`config.mk`:
```
export PLATFORM = ihp-sg13g2
export DESIGN_NAME = alu_exec_unit
export DESIGN_NICKNAME = d
export VERILOG_FILES = /design/src/rtl/alu_exec_unit.sv
export SDC_FILE = /design/constraint.sdc
export NUM_CORES = 2
export LEC_CHECK = 0
export ABC_AREA = 0
export BUFFER_PORTS_ARGS = -buffer_cell sg13g2_buf_2
export CAP_MARGIN = 20
export CORE_UTILIZATION = 61
export DETAILED_ROUTE_END_ITERATION = 10
export PLACE_DENSITY = 0.82
export SKIP_CTS_REPAIR_TIMING = 1
export SYNTH_ARGS = -nofsm -noshare
export SYNTH_HDL_FRONTEND = slang
export SYNTH_SLANG_ARGS = --single-unit
export TNS_END_PERCENT = 30
```
`constraint.sdc`:
```
create_clock -name iClk -period 10.1 [get_ports iClk]
set_clock_uncertainty 0.1 [all_clocks]
set_input_delay 1.01 -clock iClk [delete_from_list [all_inputs] [get_ports iClk]]
set_output_delay 1.01 -clock iClk [all_outputs]
set_load 0.005 [all_outputs]
```
`src/rtl/alu_exec_unit.sv`:
```
// EX-stage ALU with RV32M: decodes aluop/funct3/funct7, executes, and
// returns results over a valid/ready handshake; divide is iterative.
module alu_exec_unit #(
  parameter int XLEN     = 32,
  parameter int ENABLE_M = 1
) (
  input  logic            iClk,
  input  logic            iRstN,
  input  logic            iValid,
  output logic            oReady,
  input  logic [2:0]      iAluOp,
  input  logic [2:0]      iFunct3,
  input  logic [6:0]      iFunct7,
  input  logic [XLEN-1:0] iOpA,
  input  logic [XLEN-1:0] iOpB,
  input  logic            iFlush,
  output logic            oValid,
  input  logic            iReady,
  output logic [XLEN-1:0] oResult,
  output logic            oBranchTaken,
  output logic            oIllegal
);

  localparam int SW = $clog2(XLEN);
  localparam bit HAS_M = (ENABLE_M != 0);
  localparam logic [XLEN-1:0] MIN_NEG = {1'b1, {(XLEN-1){1'b0}}};
  localparam logic [6:0] F7_BASE = 7'b0000000;
  localparam logic [6:0] F7_ALT  = 7'b0100000;
  localparam logic [6:0] F7_MUL  = 7'b0000001;

  typedef enum logic [4:0] {
    OP_ADD, OP_SUB, OP_SLL, OP_SLT, OP_SLTU,
    OP_XOR, OP_SRL, OP_SRA, OP_OR, OP_AND,
    OP_PASSB, OP_MUL, OP_MULH, OP_MULHSU, OP_MULHU,
    OP_DIV, OP_DIVU, OP_REM, OP_REMU, OP_BR, OP_ILL
  } op_e;

  typedef enum logic {
    S_IDLE,
    S_DIV
  } state_e;

  function automatic op_e base_op(input logic [2:0] f3);
    unique case (f3)
      3'b000: return OP_ADD;
      3'b001: return OP_SLL;
      3'b010: return OP_SLT;
      3'b011: return OP_SLTU;
      3'b100: return OP_XOR;
      3'b101: return OP_SRL;
      3'b110: return OP_OR;
      3'b111: return OP_AND;
    endcase
  endfunction

  function automatic op_e m_op(input logic [2:0] f3);
    unique case (f3)
      3'b000: return OP_MUL;
      3'b001: return OP_MULH;
      3'b010: return OP_MULHSU;
      3'b011: return OP_MULHU;
      3'b100: return OP_DIV;
      3'b101: return OP_DIVU;
      3'b110: return OP_REM;
      3'b111: return OP_REMU;
    endcase
  endfunction

  state_e state_q;
  op_e    op;

  logic            ready;
  logic            accept;
  logic [XLEN-1:0] res;
  logic            br;
  logic            ill;
  logic            slow;

  logic [XLEN-1:0] rem_q;
  logic [XLEN-1:0] quo_q;
  logic [XLEN-1:0] dvs_q;
  logic [SW-1:0]   cnt_q;
  logic            negq_q;
  logic            negr_q;
  logic            remsel_q;

  assign ready  = (state_q == S_IDLE) && (!oValid || iReady);
  assign oReady = ready;
  assign accept = iValid && ready && !iFlush;

  always_comb begin
    op = OP_ILL;
    unique case (iAluOp)
      3'b000, 3'b101: op = OP_ADD;
      3'b001: begin
        if (iFunct3[2:1] != 2'b01) op = OP_BR;
      end
      3'b010: begin
        if (iFunct7 == F7_BASE) begin
          op = base_op(iFunct3);
        end else if (iFunct7 == F7_ALT) begin
          if (iFunct3 == 3'b000) op = OP_SUB;
          else if (iFunct3 == 3'b101) op = OP_SRA;
        end else if (HAS_M && iFunct7 == F7_MUL) begin
          op = m_op(iFunct3);
        end
      end
      3'b011: begin
        op = base_op(iFunct3);
        if (iFunct3 == 3'b001 && iFunct7 != F7_BASE)
          op = OP_ILL;
        if (iFunct3 == 3'b101) begin
          if (iFunct7 == F7_BASE) op = OP_SRL;
          else if (iFunct7 == F7_ALT) op = OP_SRA;
          else op = OP_ILL;
        end
      end
      3'b100: op = OP_PASSB;
      default: op = OP_ILL;
    endcase
  end

  logic [SW-1:0]     shamt;
  logic [XLEN-1:0]   sum;
  logic [XLEN-1:0]   diff;
  logic [XLEN-1:0]   sra_v;
  logic              eq;
  logic              lt;
  logic              ltu;
  logic              taken;
  logic              a_sx;
  logic              b_sx;
  logic [2*XLEN-1:0] mul_a;
  logic [2*XLEN-1:0] mul_b;
  logic [2*XLEN-1:0] prod;

  assign shamt = iOpB[SW-1:0];
  assign sum   = iOpA + iOpB;
  assign diff  = iOpA - iOpB;
  assign sra_v = $unsigned($signed(iOpA) >>> shamt);
  assign eq    = (iOpA == iOpB);
  assign lt    = ($signed(iOpA) < $signed(iOpB));
  assign ltu   = (iOpA < iOpB);

  // Extending both operands to 2*XLEN makes one unsigned multiply
  // serve all four signedness variants modulo 2^(2*XLEN).
  assign a_sx  = (op == OP_MULH || op == OP_MULHSU) && iOpA[XLEN-1];
  assign b_sx  = (op == OP_MULH) && iOpB[XLEN-1];
  assign mul_a = {{XLEN{a_sx}}, iOpA};
  assign mul_b = {{XLEN{b_sx}}, iOpB};
  assign prod  = mul_a * mul_b;

  always_comb begin
    taken = 1'b0;
    case (iFunct3)
      3'b000:  taken = eq;
      3'b001:  taken = !eq;
      3'b100:  taken = lt;
      3'b101:  taken = !lt;
      3'b110:  taken = ltu;
      3'b111:  taken = !ltu;
      default: taken = 1'b0;
    endcase
  end

  logic            dsgn;
  logic            b_zero;
  logic            d_ovf;
  logic [XLEN-1:0] fast_q;
  logic [XLEN-1:0] fast_r;
  logic [XLEN-1:0] a_mag;
  logic [XLEN-1:0] b_mag;

  assign dsgn   = (op == OP_DIV) || (op == OP_REM);
  assign b_zero = (iOpB == '0);
  assign d_ovf  = dsgn && (iOpA == MIN_NEG) && (iOpB == '1);
  assign fast_q = b_zero ? '1 : iOpA;
  assign fast_r = b_zero ? iOpA : '0;
  assign a_mag  = (dsgn && iOpA[XLEN-1]) ? -iOpA : iOpA;
  assign b_mag  = (dsgn && iOpB[XLEN-1]) ? -iOpB : iOpB;

  always_comb begin
    res  = '0;
    br   = 1'b0;
    ill  = 1'b0;
    slow = 1'b0;
    case (op)
      OP_ADD:    res = sum;
      OP_SUB:    res = diff;
      OP_SLL:    res = iOpA << shamt;
      OP_SLT:    res = {{(XLEN-1){1'b0}}, lt};
      OP_SLTU:   res = {{(XLEN-1){1'b0}}, ltu};
      OP_XOR:    res = iOpA ^ iOpB;
      OP_SRL:    res = iOpA >> shamt;
      OP_SRA:    res = sra_v;
      OP_OR:     res = iOpA | iOpB;
      OP_AND:    res = iOpA & iOpB;
      OP_PASSB:  res = iOpB;
      OP_MUL:    res = prod[XLEN-1:0];
      OP_MULH,
      OP_MULHSU,
      OP_MULHU:  res = prod[2*XLEN-1:XLEN];
      OP_DIV,
      OP_DIVU: begin
        res  = fast_q;
        slow = !(b_zero || d_ovf);
      end
      OP_REM,
      OP_REMU: begin
        res  = fast_r;
        slow = !(b_zero || d_ovf);
      end
      OP_BR:     br = taken;
      default:   ill = 1'b1;
    endcase
  end

  // One restoring step; the shifted partial remainder needs XLEN+1
  // bits because an unsigned divisor may use the full width.
  logic [XLEN:0]   shifted;
  logic            ge;
  logic [XLEN-1:0] rem_nx;
  logic [XLEN-1:0] quo_nx;
  logic [XLEN-1:0] q_fin;
  logic [XLEN-1:0] r_fin;
  logic [XLEN-1:0] div_res;

  assign shifted = {rem_q, quo_q[XLEN-1]};
  assign ge      = (shifted >= {1'b0, dvs_q});
  assign rem_nx  = ge ? shifted[XLEN-1:0] - dvs_q : shifted[XLEN-1:0];
  assign quo_nx  = {quo_q[XLEN-2:0], ge};
  assign q_fin   = negq_q ? -quo_nx : quo_nx;
  assign r_fin   = negr_q ? -rem_nx : rem_nx;
  assign div_res = remsel_q ? r_fin : q_fin;

  logic div_last;
  assign div_last = (state_q == S_DIV) && (cnt_q == '1);

  always_ff @(posedge iClk or negedge iRstN) begin
    if (!iRstN) begin
      state_q      <= S_IDLE;
      oValid       <= 1'b0;
      oResult      <= '0;
      oBranchTaken <= 1'b0;
      oIllegal     <= 1'b0;
    end else if (iFlush) begin
      state_q <= S_IDLE;
      oValid  <= 1'b0;
    end else if (accept && !slow) begin
      oValid       <= 1'b1;
      oResult      <= res;
      oBranchTaken <= br;
      oIllegal     <= ill;
    end else if (accept) begin
      state_q <= S_DIV;
      oValid  <= 1'b0;
    end else if (div_last) begin
      state_q      <= S_IDLE;
      oValid       <= 1'b1;
      oResult      <= div_res;
      oBranchTaken <= 1'b0;
      oIllegal     <= 1'b0;
    end else if (iReady) begin
      oValid <= 1'b0;
    end
  end

  always_ff @(posedge iClk or negedge iRstN) begin
    if (!iRstN) begin
      rem_q    <= '0;
      quo_q    <= '0;
      dvs_q    <= '0;
      cnt_q    <= '0;
      negq_q   <= 1'b0;
      negr_q   <= 1'b0;
      remsel_q <= 1'b0;
    end else if (accept && slow) begin
      rem_q    <= '0;
      quo_q    <= a_mag;
      dvs_q    <= b_mag;
      cnt_q    <= '0;
      negq_q   <= dsgn && (iOpA[XLEN-1] ^ iOpB[XLEN-1]);
      negr_q   <= dsgn && iOpA[XLEN-1];
      remsel_q <= (op == OP_REM) || (op == OP_REMU);
    end else if (state_q == S_DIV && !iFlush) begin
      rem_q <= rem_nx;
      quo_q <= quo_nx;
      cnt_q <= cnt_q + 1'b1;
    end
  end

endmodule

```
==> impl_metrics.py <==
metrics = {
    "grt": {
        "grt_pass1_wl_mm": 577,
        "overflow": 0,
        "grt_max_degree": 17,
        "grt_usage": 0.179,
        "grt_pass1_vias": 81385,
        "antenna_found_initial": 0,
    },
    "cts": {
        "clk_pin_slew_ps": 20,
        "cts_sinks": 140,
        "numCtsBuffers": 49,
        "cts_htree_levels": 5,
        "root_buffer": "buf_16",
        "cts_max_path_buffers": 3,
        "cts_tree": "done",
        "clock_latency_ps": 290,
    },
    "yosys": {
        "synth.avg_cell_area_um2": 10.7,
        "synth.net_count": 13416,
        "synth-main-ff-cell": "dfrbpq_1",
        "synth_cell_type_count": 43,
        "mappedNetlistArea_um2": 143000,
        "yosysWarnings": 1,
        "syn_inst": 13334,
        "ys_seq_area_frac": 0.0481,
        "ys_ff_latch": 140,
    },
    "setup_path": {
        "crit_slowest_cell": "nand4_1",
        "cpMostUsedCell": "o21ai_1",
        "critPathLaunchType": "input port",
        "rr_worst_depth": 38,
        "cp.required_ps": 10170,
        "setup.worst_path.class": "in -> reg",
        "arrival_ps": 8720,
        "critical_path.max_stage_delay_ps": 620,
        "critPathCaptureType": "flop",
        "crit_fanout": 8,
    },
    "timing": {
        "relSlewSlack": 0.719,
        "rsz0062_at_grt": "false",
        "fin_setup_tns_ps": 0,
        "worst_slew_pin_slew_ps": 705,
        "drv_fanout": 1,
        "fin_crit_sh": 0.857,
        "slew_violations": 0,
        "worst_hold_slack_ps": 184,
        "period_needed_ps": 8660,
        "finalHoldViolations": 0,
        "setup_viol": 0,
        "fmax_mhz": 116,
    },
    "layout": {
        "final_cell_mix": "2139 x nand2_1, 1869 x xnor2_1, 1434 x o21ai_1",
        "fillCellCount": 13567,
        "area_growth_pct": -5.84,
        "drive_gt1_frac": 0.0219,
        "n_antenna_cell": 0,
        "layout_commonest_cell": "nand2_1",
        "fin_nets": 12835,
    },
    "route": {
        "drt_iter0_markers": 10348,
        "firstDrtPassIters": 6,
        "via_per_inst": 7.21,
        "wl_per_cell_um": 30.6,
        "postRouteWirelength_mm": 390,
        "via_count": 92070,
        "drc_errors": 0,
        "ant_nets": 0,
    },
    "status": {
        "violations": "max-fanout violations",
        "status": "complete, but fails checks",
    },
    "die": {
        "ios": 118,
        "rows": 127,
        "dieArea_um2": 269000,
        "die_width_um": 518,
        "initial_core_util": 0.615,
        "die_h_um": 518,
        "nWellTaps": 0,
        "fp.coreArea_um2": 232000,
    },
    "place": {
        "gp_congestion": 0.713,
        "io_buffers": 117,
        "dp_hpwl_mm": 335,
    },
    "min_path": {
        "hp-class": "reg -> reg",
        "hold_path_depth": 2,
    },
    "flow_run": {
        "cap_violations": 0,
    },
}
[sequential cells by signal, summed over array words and instances, names as in the netlist]
signal and flops:
dvs_q 32, oResult 32, quo_q 32, rem_q 32
cnt_q 5, negq_q 1, negr_q 1, oBranchTaken 1
oIllegal 1, oValid 1, remsel_q 1, state_q 1
[routing by layer]
| metal | wire length [µm] | share of wire | track usage |
|---|---|---|---|
| Metal3 | 160000 | 0.41 | 0.273 |
| Metal4 | 66100 | 0.17 | 0.0536 |
| Metal2 | 154000 | 0.39 | 0.396 |
| Metal5 | 9730 | 0.025 | 0.00892 |
[path summary, 6_finish.rpt]
path | start | to | slack (ps)
min in group asynchronous | iRstN | rem_q[19]$_DFFE_PN0P_ | 920
setup / recovery | iFunct3[1] | oResult[31]$_DFFE_PN0P_ | 1440
hold reg to reg | oResult[10]$_DFFE_PN0P_ | oResult[10]$_DFFE_PN0P_ | 180
max in group asynchronous | iRstN | dvs_q[4]$_DFFE_PN0P_ | 7730
hold / removal | oResult[10]$_DFFE_PN0P_ | oResult[10]$_DFFE_PN0P_ | 180
setup reg to reg | dvs_q[0]$_DFFE_PN0P_ | oResult[31]$_DFFE_PN0P_ | 3420
[worst max-delay path, delay by kind of cell]
family | cells | cell delay (ps)
AOI/OAI and AO/OA | 25 | 3800
xor gates and xnor gates | 2 | 500
buffers and inverters | 4 | 770
and+or+nand+nor | 11 | 2620
[cell families after synthesis]
group	share of synthesized area
xor gates and xnor gates	0.252
and+or+nand+nor	0.321
muxes	0.0230
DFF	0.0481
buffers and inverters	0.143
AOI/OAI and AO/OA	0.213
[Yosys cell counts (8+ instances only)]
cell      number  area [µm²]
nand2_1     2139       15500
xnor2_1     1869       27100
o21ai_1     1434       13000
nor2_1      1053        7640
buf_1        941        6830
a21oi_1      815        7390
xor2_1       602        8740
and2_1       365        3310
inv_1        350        1910
buf_2        341        3090
a22oi_1      309        3350
or2_1        309        2800
nand3_1      290        2630
a21o_1       279        3540
nand4_1      270        2940
nor3_1       249        2260
nand2b_1     245        2220
buf_8        209        4930
a221oi_1     174        2530
mux2_1       174        3160
buf_4        163        2370
nor2b_1      159        1440
dfrbpq_1     140        6860
nor4_1        76         827
or3_1         71         902
and3_1        64         813
and4_1        41         595
a21oi_2       32         464
or4_1         32         464
nand3b_1      31         394
buf_16        27        1220
nand2_2       22         240
nor4_2        17         370
nor3_2         8         131
[area by class of cell]
cell class	count	area, µm²	share of cell area
Multi-Input combinational cell	11155	115000	0.859
Timing Repair Buffer	1049	7840	0.0584
Sequential cell	140	6860	0.0511
Clock buffer	49	2220	0.0166
Inverter	358	1970	0.0147
Clock inverter	12	65.3	0.000487
[metrics by stage]
| stage | instances | cell area [µm²] | setup slack (ps) | utilization |
|---|---|---|---|---|
| after floorplan | 13334 | 143000 | 3700 | - |
| after global placement | 12702 | 132000 | 1800 | 0.569 |
| after detailed placement | 12702 | 132000 | 1530 | 0.569 |
| after CTS | 12763 | 134000 | 1830 | 0.579 |
| after global routing | 12763 | 134000 | 1090 | 0.579 |
| final | 12763 | 134000 | 1440 | 0.579 |
Power is not shown: default switching activity piles up to over one toggle a cycle in this logic, so the estimate is an artifact.
